$ cat src/rtl/reg_file_dump_ctrl.sv
`default_nettype none
// ============================================================================
// Module      : reg_file_dump_ctrl
// Description : Scans the architectural state (GPR x0..x31, then edge-
//               collision registers e0..e5) out over a valid/ready stream.
//               It borrows the shared register read ports. The core keeps
//               priority, but a scan is starved for at most STARVE_MAX cycles.
// Revision    : 1.0 - initial release
// ============================================================================
module reg_file_dump_ctrl #(
    parameter int NUM_GPR    = 32,
    parameter int NUM_ECR    = 6,
    parameter int GPR_WIDTH  = 32,
    parameter int ECR_WIDTH  = 34,
    parameter int STARVE_MAX = 8
) (
    input  logic                 clk,
    input  logic                 rstb,
    input  logic                 start,
    input  logic                 abort,
    output logic                 busy,
    output logic                 done,
    input  logic                 core_rd_req,
    output logic                 core_gnt,
    output logic                 gpr_rd_en,
    output logic [4:0]           gpr_rd_addr,
    input  logic [GPR_WIDTH-1:0] gpr_rd_data,
    output logic                 ecr_rd_en,
    output logic [2:0]           ecr_rd_addr,
    input  logic [ECR_WIDTH-1:0] ecr_rd_data,
    output logic                 dump_valid,
    input  logic                 dump_ready,
    output logic [5:0]           dump_index,
    output logic [ECR_WIDTH-1:0] dump_data
);

    localparam int                 c_CNT_W      = $clog2(STARVE_MAX + 1);
    localparam int                 c_PAD        = ECR_WIDTH - GPR_WIDTH;
    localparam logic [5:0]         c_NUM_GPR    = 6'(NUM_GPR);
    localparam logic [5:0]         c_LAST_IDX   = 6'(NUM_GPR + NUM_ECR - 1);
    localparam logic [c_CNT_W-1:0] c_STARVE_MAX = c_CNT_W'(STARVE_MAX);
    localparam logic [c_CNT_W-1:0] c_CNT_ONE    = c_CNT_W'(1);

    typedef enum logic [2:0] {
        S_IDLE = 3'd0,
        S_ARB  = 3'd1,
        S_RD   = 3'd2,
        S_WAIT = 3'd3,
        S_HOLD = 3'd4,
        S_FIN  = 3'd5
    } state_t;

    state_t                 r_state;
    state_t                 w_next;
    logic [5:0]             r_idx;
    logic [c_CNT_W-1:0]     r_starve;
    logic [ECR_WIDTH-1:0]   r_dump_data;
    logic [5:0]             r_dump_index;

    logic                   w_is_gpr;
    logic                   w_last;
    logic                   w_handshake;
    logic [2:0]             w_ecr_addr;
    logic [ECR_WIDTH-1:0]   w_gpr_ext;

    assign w_is_gpr    = (r_idx < c_NUM_GPR);
    assign w_last      = (r_idx == c_LAST_IDX);
    assign w_handshake = (r_state == S_HOLD) && dump_ready;
    // Modulo-8 subtraction is exact because the ECR offset fits in 3 bits.
    assign w_ecr_addr  = r_idx[2:0] - c_NUM_GPR[2:0];
    assign w_gpr_ext   = {{c_PAD{1'b0}}, gpr_rd_data};

    // State register; reset discards any scan in progress.
    always_ff @(posedge clk or negedge rstb) begin
        if (!rstb) begin
            r_state <= S_IDLE;
        end else begin
            r_state <= w_next;
        end
    end

    // Next-state logic; abort from any active state wins over everything.
    always_comb begin
        w_next = r_state;
        case (r_state)
            S_IDLE: if (start && !abort) w_next = S_ARB;
            S_ARB: begin
                if (abort)                                          w_next = S_IDLE;
                else if (!core_rd_req || (r_starve == c_STARVE_MAX)) w_next = S_RD;
            end
            S_RD:   w_next = abort ? S_IDLE : S_WAIT;
            S_WAIT: w_next = abort ? S_IDLE : S_HOLD;
            S_HOLD: begin
                if (abort)            w_next = S_IDLE;
                else if (w_handshake) w_next = w_last ? S_FIN : S_ARB;
            end
            S_FIN:   w_next = S_IDLE;
            default: w_next = S_IDLE;
        endcase
    end

    // Scan index, starvation counter and captured beat.
    always_ff @(posedge clk or negedge rstb) begin
        if (!rstb) begin
            r_idx        <= '0;
            r_starve     <= '0;
            r_dump_data  <= '0;
            r_dump_index <= '0;
        end else begin
            if (r_state == S_IDLE) begin
                r_idx <= '0;
            end else if (w_handshake && !abort && !w_last) begin
                r_idx <= r_idx + 6'd1;
            end

            // Staying in ARB means the core held the port and the limit is not yet hit.
            if ((r_state == S_ARB) && (w_next == S_ARB)) begin
                r_starve <= r_starve + c_CNT_ONE;
            end else begin
                r_starve <= '0;
            end

            if (r_state == S_WAIT) begin
                r_dump_data  <= w_is_gpr ? w_gpr_ext : ecr_rd_data;
                r_dump_index <= r_idx;
            end
        end
    end

    assign busy        = (r_state != S_IDLE);
    assign done        = (r_state == S_FIN);
    assign core_gnt    = (r_state != S_RD);
    assign gpr_rd_en   = (r_state == S_RD) && w_is_gpr;
    assign gpr_rd_addr = gpr_rd_en ? r_idx[4:0] : 5'd0;
    assign ecr_rd_en   = (r_state == S_RD) && !w_is_gpr;
    assign ecr_rd_addr = ecr_rd_en ? w_ecr_addr : 3'd0;
    assign dump_valid  = (r_state == S_HOLD);
    assign dump_index  = r_dump_index;
    assign dump_data   = r_dump_data;

endmodule
`default_nettype wire

$ cat config.mk
export PLATFORM = asap7
export DESIGN_NAME = reg_file_dump_ctrl
export DESIGN_NICKNAME = d
export VERILOG_FILES = /design/src/rtl/reg_file_dump_ctrl.sv
export SDC_FILE = /design/constraint.sdc
export NUM_CORES = 1
export LEC_CHECK = 0
export ABC_AREA = 1
export BUFFER_PORTS_ARGS = -buffer_cell BUFx4_ASAP7_75t_R
export CAP_MARGIN = 20
export CORE_AREA = 0.8 0.8 12.4 12.6
export CORNER = TC
export DETAILED_ROUTE_END_ITERATION = 7
export DIE_AREA = 0 0 13.2 13.4
export PLACE_DENSITY = 0.57
export SYNTH_ARGS = -nofsm -noshare
export SYNTH_HDL_FRONTEND = slang
export SYNTH_SLANG_ARGS = --single-unit
export TNS_END_PERCENT = 20
$ cat constraint.sdc
# times in ps, capacitances in fF
create_clock -name clk -period 365 [get_ports clk]
set_input_delay 91.25 -clock clk [delete_from_list [all_inputs] [get_ports clk]]
set_output_delay 91.25 -clock clk [all_outputs]
set_load 5 [all_outputs]
==> results of run 1 <==
through the flow:
stage | worst slack [ps] | instance area [um^2]
floorplan | 70.6 | 48.2
global placement | 62.0 | 62.1
detailed placement | 59.7 | 62.1
CTS | 7.51 | 62.9
global route | -0.120 | 63.0
finish | 11.3 | 63.0
metal layers:
| metal | GRT usage [%] | share of wire [%] |
|---|---|---|
| M7 | 0 | 0 |
| M6 | 0 | 0 |
| M5 | 2.28 | 4.2 |
| M4 | 2.91 | 9.2 |
| M3 | 13.2 | 44 |
| M2 | 17.0 | 42 |
power by group:
group	internal [mW]	leakage, nW	switching [mW]	total (mW)
sequential	0.203	8.16	0.0187	0.222
clock	0.0369	0.904	0.0513	0.0882
combinational	0.186	41.3	0.183	0.368
cell usage in the layout (no fill, tap or decap), types with 2 or more instances in the layout:
cell type      n
NOR2x1        24
INVx1         52
AND3x1         8
AO21x1        63
AND2x2        70
XOR2x2         3
OA21x2         2
NOR3x1         2
NAND2x1       24
NAND3x1        5
BUFx3          4
OR3x1          3
OAI21x1        3
AOI21x1        6
INVx3          3
TIEHIx1       53
AO21x2        10
AO22x1         2
DFFASRHQNx1   53
BUFx4        130
state kept, by name (all words and copies together) (netlist names):
name        flops
r_starve        4
dump_data      34
dump_index      6
r_idx           6
r_state         3
area by class of cell:
class / count / area (um^2)
fill: 748 / 71.2
multi-input combinational: 229 / 21.6
sequential: 53 / 20.1
timing repair buffer: 129 / 13.1
inverter: 57 / 2.64
tap: 86 / 2.51
tie: 53 / 2.32
clock buffer: 7 / 0.758
timing repair:
item                                    4_1_cts  5_1_grt
hold buffers                                  0        0
pin swaps                                     0        0
endpoints found under the setup margin       11        2
gates resized for setup                       1        2
worst paths after layout:
path / start / end / slack [ps] / depth (start not counted)
worst min register to register: dump_index[0]$_DFFE_PN0P_ / dump_index[0]$_DFFE_PN0P_ / 69 / 2
min in group clk: ecr_rd_data[32] / dump_data[32]$_DFFE_PN0P_ / 57 / 2
worst max-delay path: r_state[0]$_DFF_PN0_ / busy / 11 / 4
worst max register to register: r_state[2]$_DFF_PN0_ / dump_data[32]$_DFFE_PN0P_ / 63 / 5
worst min-delay path: rstb / dump_data[8]$_DFFE_PN0P_ / 51 / 1
max in group asynchronous: rstb / dump_data[22]$_DFFE_PN0P_ / 278 / 1
cells by family (layout without fill, tap and decap cells):
kind of cell | Yosys count | count (layout) | synth area share, %
other | 1 | 53 | 0.0951
buffers and inverters | 76 | 193 | 9.48
XOR/XNOR | 4 | 4 | 1.40
AO/OA/AOI/OAI | 86 | 86 | 17.5
flip-flops | 53 | 53 | 43.7
AND/OR/NAND/NOR | 139 | 139 | 27.8
==> reports/metrics.cfg, run 1 <==
[status]
outcome = completed

[flow_run]
cap_viol_max_count = 0

[setup_path]
critPathBufInv = 2
critical-path-max-stage-delay_ps = 87
cpMaxStageDelayCell = DFFASRHQNx1
timing_worst_setup_path_type = flip-flop to output pin
required_ps = 274
path_max_fanout = 7
endpoint_kind = output pin
cp.arrival_ps = 262
path_cells = NAND2x2 > NOR2x2 > INVx3 > BUFx4
cp-start-kind = flip-flop
critical_path.top_delay_family = flip-flops

[layout]
fin_nets = 600
antennaDiodeCount = 0
areaGrowthSynthToFinish_pct = 37.1
final_cells = 614
drive_gt1_share_pct = 43.6
utilization_pct = 47.0

[placement]
gp_congestion = 0.533
io_buffers = 125
hpwl_um = 748
dpl.cell_count = 607

[clock_network]
cts_buffers = 5
cts_tree = built
path_clk_slew_ps = 28
cts_num_sinks = 53
clk_path_buf_depth = 2
cts_setup_buffers = 0
clock-root-buffer = BUFx4
h-tree-depth = 2
clk_latency_ps = 59

[synthesis]
yosysMostFrequentCell = AND2x2
synth_cell_types = 27
seq_area_frac_synth_pct = 43.7
ys.flop_type = DFFASRHQNx1
synth_common_cells = 70 x AND2x2, 63 x AO21x1, 53 x DFFASRHQNx1
synthArstFlopShare_pct = 100
synth_top_area_share_pct = 43.7
synth_cells = 359
synth_area_um2 = 46.0
netlist_top_cells_area = DFFASRHQNx1 44%, AND2x2 13%, AO21x1 12%
yosys.area.top_type = DFFASRHQNx1
synth-seq-cells = 53
yosysWarnings = 1
syn_avg_cell_area_um2 = 0.128

[power_and_ir_drop]
total_power_mw = 0.678
ir_drop_v = 0.00292
power.density_nw_per_um2 = 10800
cellLeakagePower_nw = 50.4

[floorplan]
core_um2 = 134
die_area_um2 = 177
rows = 43
die_h_um = 13.4
io-pin-count = 126
start_util_pct = 34.3
die_x_um = 13.2

[timing]
setup_violations = 0
finalSetupTns_ps = 0
worst_slew_pin_slew_ps = 152
hold_viol_final = 0
period_share_pct = 96.9
fin_skew_ps = 3.84
worst_hold_slack_ps = 51.5
maxSlewHeadroom_pct = 52.6
period_needed_ps = 354
slew_violations = 0
max_freq_mhz = 2830

[global_routing]
grt_max_degree = 54
grt_pass1_vias = 3388
grtUsageTotal_pct = 7.18
grt_overflow = 0
grt_pass1_wl_um = 1630

[detailed_routing]
wl_um = 1020
vias = 3560
vias_per_cell = 5.80
wirelength_m2_um = 431
drt-initial-drc-count = 89
routedWlPerCell_um = 1.65
ant_nets = 0
drcViolationCount = 0
dr.pass1.iters = 3
m3_length_um = 447
m4_wirelength_um = 93

[worst_hold_path]
hp-class = primary input to async pin

Note: power is estimated with default switching activity, not from simulation.
==> run 2: changes to the inputs <==
- PLACE_DENSITY: 0.57 -> 0.64
==> run 2 against run 1 <==
Net effect:
- total power is 3.0% higher
- combinational power hardly changed
- sequential power hardly changed
- non-clock buffer count is 1 higher
- sequential cell count stayed put
- die area stayed put
- count of clock-buffer cells in the layout is 1 higher
- clock skew hardly changed
- clock power is 22% higher
- largest power group unchanged
==> reports/metrics.cfg, run 2 (synthesis results as in run 1) <==
[status]
outcome = completed  ; unchanged

[setup_path]
timing_worst_setup_path_type = flip-flop to output pin  ; unchanged
reg2reg_depth = 5  ; unchanged
critical-path-max-stage-delay_ps = 82  ; was 87 ps
critPathBufInv = 2  ; unchanged
cp.arrival_ps = 260  ; was 262 ps
cpMaxStageDelayCell = DFFASRHQNx1  ; unchanged
timing.rr.end = dump_data[33]$_DFFE_PN0P_  ; was dump_data[32]$_DFFE_PN0P_
critical_path.top_delay_family = flip-flops  ; unchanged
cp-start-kind = flip-flop  ; unchanged
worstReg2RegStart = r_state[0]$_DFF_PN0_  ; was r_state[2]$_DFF_PN0_
path_max_fanout = 7  ; unchanged
path_cells = NAND2x2 > NOR2x2 > INVx2 > BUFx4  ; was NAND2x2 > NOR2x2 > INVx3 > BUFx4
required_ps = 274  ; about the same
ff2ff_setup_slack_ps = 77  ; was 63 ps
endpoint_kind = output pin  ; unchanged

[timing]
period_needed_ps = 351  ; was 354 ps
finalSetupTns_ps = 0  ; unchanged
setup_violations = 0  ; unchanged
hold_viol_final = 0  ; unchanged
fin_ws_ps = 13.7  ; was 11.3 ps
fin_skew_ps = 3.79  ; was 3.84 ps
slew_violations = 0  ; unchanged
max_freq_mhz = 2850  ; was 2830 MHz
period_share_pct = 96.3  ; was 96.9%
rsz0062_at_grt = no
maxSlewHeadroom_pct = 57.3  ; was 52.6%
worst_hold_slack_ps = 50.4  ; was 51.5 ps
worst_slew_pin_slew_ps = 137  ; was 152 ps

[power_and_ir_drop]
power.density_nw_per_um2 = 11000  ; was 10800 nW/um^2
cellLeakagePower_nw = 50.8  ; was 50.4 nW
ir_drop_v = 0.00363  ; was 0.00292 V

[global_routing]
grt_pass1_vias = 3451  ; was 3388
grtUsageTotal_pct = 7.13  ; was 7.18%
grt_max_degree = 54  ; unchanged
grt_pass1_wl_um = 1620  ; was 1630 um
grt_overflow = 0  ; unchanged

[detailed_routing]
drcViolationCount = 0  ; unchanged
ant_nets = 0  ; unchanged
dr.pass1.iters = 3  ; unchanged
routedWlPerCell_um = 1.65  ; about the same
vias_per_cell = 5.71  ; was 5.80
vias = 3518  ; was 3560
drt-initial-drc-count = 53  ; was 89
wl_um = 1010  ; was 1020 um

[layout]
multi_input_area_um2 = 21.5  ; was 21.6 um^2
regArea_um2 = 20.1  ; unchanged
final_cell_mix = 130 x BUFx4, 70 x AND2x2, 63 x AO21x1  ; unchanged
largest_register_ffs = 34  ; unchanged
antennaDiodeCount = 0  ; unchanged
drive_gt1_share_pct = 43.8  ; was 43.6%
fill_cells = 718  ; was 748
areaGrowthSynthToFinish_pct = 37.7  ; was 37.1%
final_common_cell = BUFx4  ; unchanged
fin_nets = 601  ; was 600

[clock_network]
cts_tree = built  ; unchanged
cts_num_sinks = 53  ; unchanged
cts_buffers = 5  ; unchanged
clk_latency_ps = 59  ; about the same
clock-root-buffer = BUFx4  ; unchanged
h-tree-depth = 2  ; unchanged
clk_path_buf_depth = 2  ; unchanged
path_clk_slew_ps = 28  ; about the same

[floorplan]
die_x_um = 13.2  ; unchanged
die_h_um = 13.4  ; unchanged
rows = 43  ; unchanged
io-pin-count = 126  ; unchanged
die_area_um2 = 177  ; unchanged
core_um2 = 134  ; unchanged
start_util_pct = 34.3  ; unchanged

[worst_hold_path]
hp-class = primary input to async pin  ; unchanged

[placement]
io_buffers = 125  ; unchanged
gp_congestion = 0.543  ; was 0.533
dp_slack_ps = 66.0  ; was 59.7 ps
hpwl_um = 758  ; was 748 um

[flow_run]
cap_viol_max_count = 0  ; unchanged

run 2: worst register-to-register path, stage by stage, from the launching register on:
cell,delay [ps]
DFFASRHQNx1,82
BUFx3,31
OR3x1,37
BUFx3,58
NOR2x1,36
AO22x1,27
run 2: layout make-up:
class | instances | share of cell area, %
sequential | 53 | 31.7
inverter | 57 | 4.15
timing repair buffer | 130 | 20.8
tap | 86 | 3.96
multi-input combinational | 229 | 34.0
tie | 53 | 3.66
clock buffer | 8 | 1.68
run 2: worst max path at each step:
| stage | start | endpoint | slack, ps | depth (start not counted) |
|---|---|---|---|---|
| after floorplan | r_state[1]$_DFF_PN0_ | ecr_rd_addr[1] | 71 | 4 |
| final | r_state[0]$_DFF_PN0_ | busy | 14 | 4 |
| after CTS | r_state[0]$_DFF_PN0_ | busy | 9 | 4 |
| after global placement | r_state[0]$_DFF_PN0_ | gpr_rd_addr[1] | 70 | 3 |
| after global routing | r_state[2]$_DFF_PN0_ | gpr_rd_addr[0] | 3 | 3 |
| after detailed placement | r_state[0]$_DFF_PN0_ | ecr_rd_addr[1] | 66 | 3 |
run 2: layer usage:
layer  part of all wire [%]  routed length, um  up-vias  GRT usage, %
M5                      4.7                 48        0          2.30
M1                        -                  -     1393             -
M2                       41                415     1858          16.0
M6                        0                  0        0             0
M4                      9.0                 91       61          2.80
M7                        0                  0        -             0
M3                       45                460      206          13.8
run 2: power by group:
group / internal [mW] / switching [mW] / leakage (nW)
Sequential: 0.203 / 0.0189 / 8.16
Combinational: 0.186 / 0.183 / 41.3
Clock: 0.0547 / 0.0533 / 1.38
Total: 0.444 / 0.255 / 50.8
run 2: what timing repair did:
action	in CTS	in global routing
gates resized for setup	1	0
endpoints found under the hold margin	0	0
gates cloned	0	0
setup endpoints to repair	7	1
hold buffers	0	0
setup buffers	0	1
run 2: per-stage QoR:
step           total power, mW  area, um^2  util [%]  instances
6_report                 0.699        63.3      47.2        616
5_1_grt                  0.722        63.3      47.2        616
4_1_cts                  0.703        63.2      47.1        615
3_5_place_dp             0.596        62.1      46.3        607
3_3_place_gp             0.594        62.1      46.3        607
2_1_floorplan            0.475        48.2         -        411
==> run 3: changes to the inputs <==
- PLACE_DENSITY: 0.64 -> default
- PLACE_DENSITY_LB_ADDON: default -> 0.15
==> run 3 against run 2 <==
Net effect:
- via count is 0.88% higher
- critical path depth stayed put
- non-clock buffer count is 3 higher
- wire length is 0.39% higher
- largest power group unchanged
- highest routed layer unchanged
==> reports/metrics.cfg, run 3 (synthesis results as in run 1) <==
[status]
outcome = completed  ; unchanged

[placement]
gp_congestion = 0.542  ; was 0.543
io_buffers = 125  ; unchanged
hpwl_um = 764  ; was 758 um
dpl.cell_count = 610  ; was 607
placed_cell_area_um2 = 62.4  ; was 62.1 um^2

[floorplan]
io-pin-count = 126  ; unchanged
die_h_um = 13.4  ; unchanged
die_area_um2 = 177  ; unchanged
rows = 43  ; unchanged
core_um2 = 134  ; unchanged
start_util_pct = 34.3  ; unchanged
die_x_um = 13.2  ; unchanged

[timing]
max_freq_mhz = 2820  ; was 2850 MHz
fin_skew_ps = 5.30  ; was 3.79 ps
setup_violations = 0  ; unchanged
finalSetupTns_ps = 0  ; unchanged
slew_violations = 0  ; unchanged
period_share_pct = 97.0  ; was 96.3%
period_needed_ps = 354  ; was 351 ps
maxSlewHeadroom_pct = 58.2  ; was 57.3%
worst_slew_pin_slew_ps = 134  ; was 137 ps
rsz0062_at_grt = no  ; unchanged
hold_viol_final = 0  ; unchanged

[setup_path]
timing.rr.end = r_idx[4]$_DFFE_PN0P_  ; was dump_data[33]$_DFFE_PN0P_
endpoint_kind = output pin  ; unchanged
ff2ff_setup_slack_ps = 90  ; was 77 ps
reg2reg_depth = 6  ; was 5
cp-start-kind = flip-flop  ; unchanged
cp.arrival_ps = 263  ; was 260 ps
worstReg2RegStart = r_idx[5]$_DFFE_PN0P_  ; was r_state[0]$_DFF_PN0_
required_ps = 274  ; about the same
path_max_fanout = 7  ; unchanged
startpoint = r_state[0]$_DFF_PN0_  ; unchanged
timing_worst_setup_path_type = flip-flop to output pin  ; unchanged

[layout]
areaGrowthSynthToFinish_pct = 37.6  ; was 37.7%
final_cells = 618  ; was 616
final_common_cell = BUFx4  ; unchanged
final_cell_area_um2 = 63.2  ; was 63.3 um^2
fin_nets = 604  ; was 601
final_cell_mix = 130 x BUFx4, 70 x AND2x2, 63 x AO21x1  ; unchanged
largest_register_ffs = 34  ; unchanged
antennaDiodeCount = 0  ; unchanged
fill_cells = 739  ; was 718
drive_gt1_share_pct = 44.0  ; was 43.8%

[global_routing]
m4_usage_pct = 2.40  ; was 2.80%
use_m2_pct = 17.1  ; was 16.0%
grtUsageTotal_pct = 7.31  ; was 7.13%
grt_max_degree = 54  ; unchanged
grt_pass1_wl_um = 1670  ; was 1620 um
grt_pass1_vias = 3584  ; was 3451
grt.m3_usage_pct = 13.9  ; was 13.8%
grt_overflow = 0  ; unchanged
busiest_layer = M2  ; unchanged

[power_and_ir_drop]
cellLeakagePower_nw = 51.0  ; was 50.8 nW
power.density_nw_per_um2 = 10700  ; was 11000 nW/um^2
ir_drop_v = 0.00337  ; was 0.00363 V

[detailed_routing]
drt-initial-drc-count = 49  ; was 53
ant_nets = 0  ; unchanged
wl_um = 1020  ; was 1010 um
drcViolationCount = 0  ; unchanged
vias_per_cell = 5.74  ; was 5.71
vias = 3549  ; was 3518
dr.pass1.iters = 2  ; was 3
routedWlPerCell_um = 1.65  ; about the same

[clock_network]
clock-root-buffer = BUFx4  ; unchanged
h-tree-depth = 2  ; unchanged
clk_path_buf_depth = 2  ; unchanged
path_clk_slew_ps = 29  ; was 28 ps
cts_buffers = 5  ; unchanged
cts_tree = built  ; unchanged
cts_num_sinks = 53  ; unchanged
clk_latency_ps = 60  ; was 59 ps

[worst_hold_path]
hp-class = primary input to async pin  ; unchanged

[flow_run]
cap_viol_max_count = 0  ; unchanged

run 3: through the flow:
stage / power, mW / hold slack, ps / utilization [%] / setup slack [ps]
after floorplan: 0.475 / 70.1 / - / 70.6
after global placement: 0.594 / 70.1 / 46.5 / 63.7
after detailed placement: 0.596 / 70.2 / 46.5 / 61.0
after CTS: 0.683 / 52.7 / 47.1 / 7.36
after global routing: 0.702 / 50.8 / 47.1 / 1.25
final: 0.678 / 51.5 / 47.1 / 11.0
run 3: worst max-delay path by stage:
stage                          end  slack (ps)  depth (start not counted)
finish                        busy          11                          4
global placement    gpr_rd_addr[4]          64                          3
detailed placement  gpr_rd_addr[2]          61                          3
floorplan           ecr_rd_addr[1]          71                          4
CTS                           busy           7                          4
global route                  busy           1                          4
run 3: worst max-delay path, stage by stage, from the launching register on:
cell and delay, ps:
DFFASRHQNx1 84, NAND2x2 31, NOR2x2 28, INVx2 23, BUFx4 35
run 3: metal layers:
metal | wire [um] | part of all wire, %
M4 | 73 | 7.2
M5 | 47 | 4.6
M2 | 429 | 42
M6 | 0 | 0
M3 | 468 | 46
M7 | 0 | 0
run 3: area by class of cell:
class	instances	area (um^2)	area share, %
tie cells	53	2.32	3.67
multi-input cells	229	21.5	34.0
well taps	86	2.51	3.96
inverters	57	2.62	4.15
flip-flops and latches	53	20.1	31.8
repair buffers	133	13.5	21.3
clock buffers	7	0.758	1.20
run 3: power breakdown:
part	total, mW	internal, mW	switching [mW]
combinational	0.368	0.186	0.182
sequential	0.222	0.203	0.0189
clock	0.0877	0.0369	0.0508
run 3: timing repair:
item | in CTS | in global routing
pin swaps | 0 | 0
resized for setup | 1 | 0
hold buffers | 0 | 0
setup buffers | 0 | 1
endpoints found under the setup margin | 11 | 8
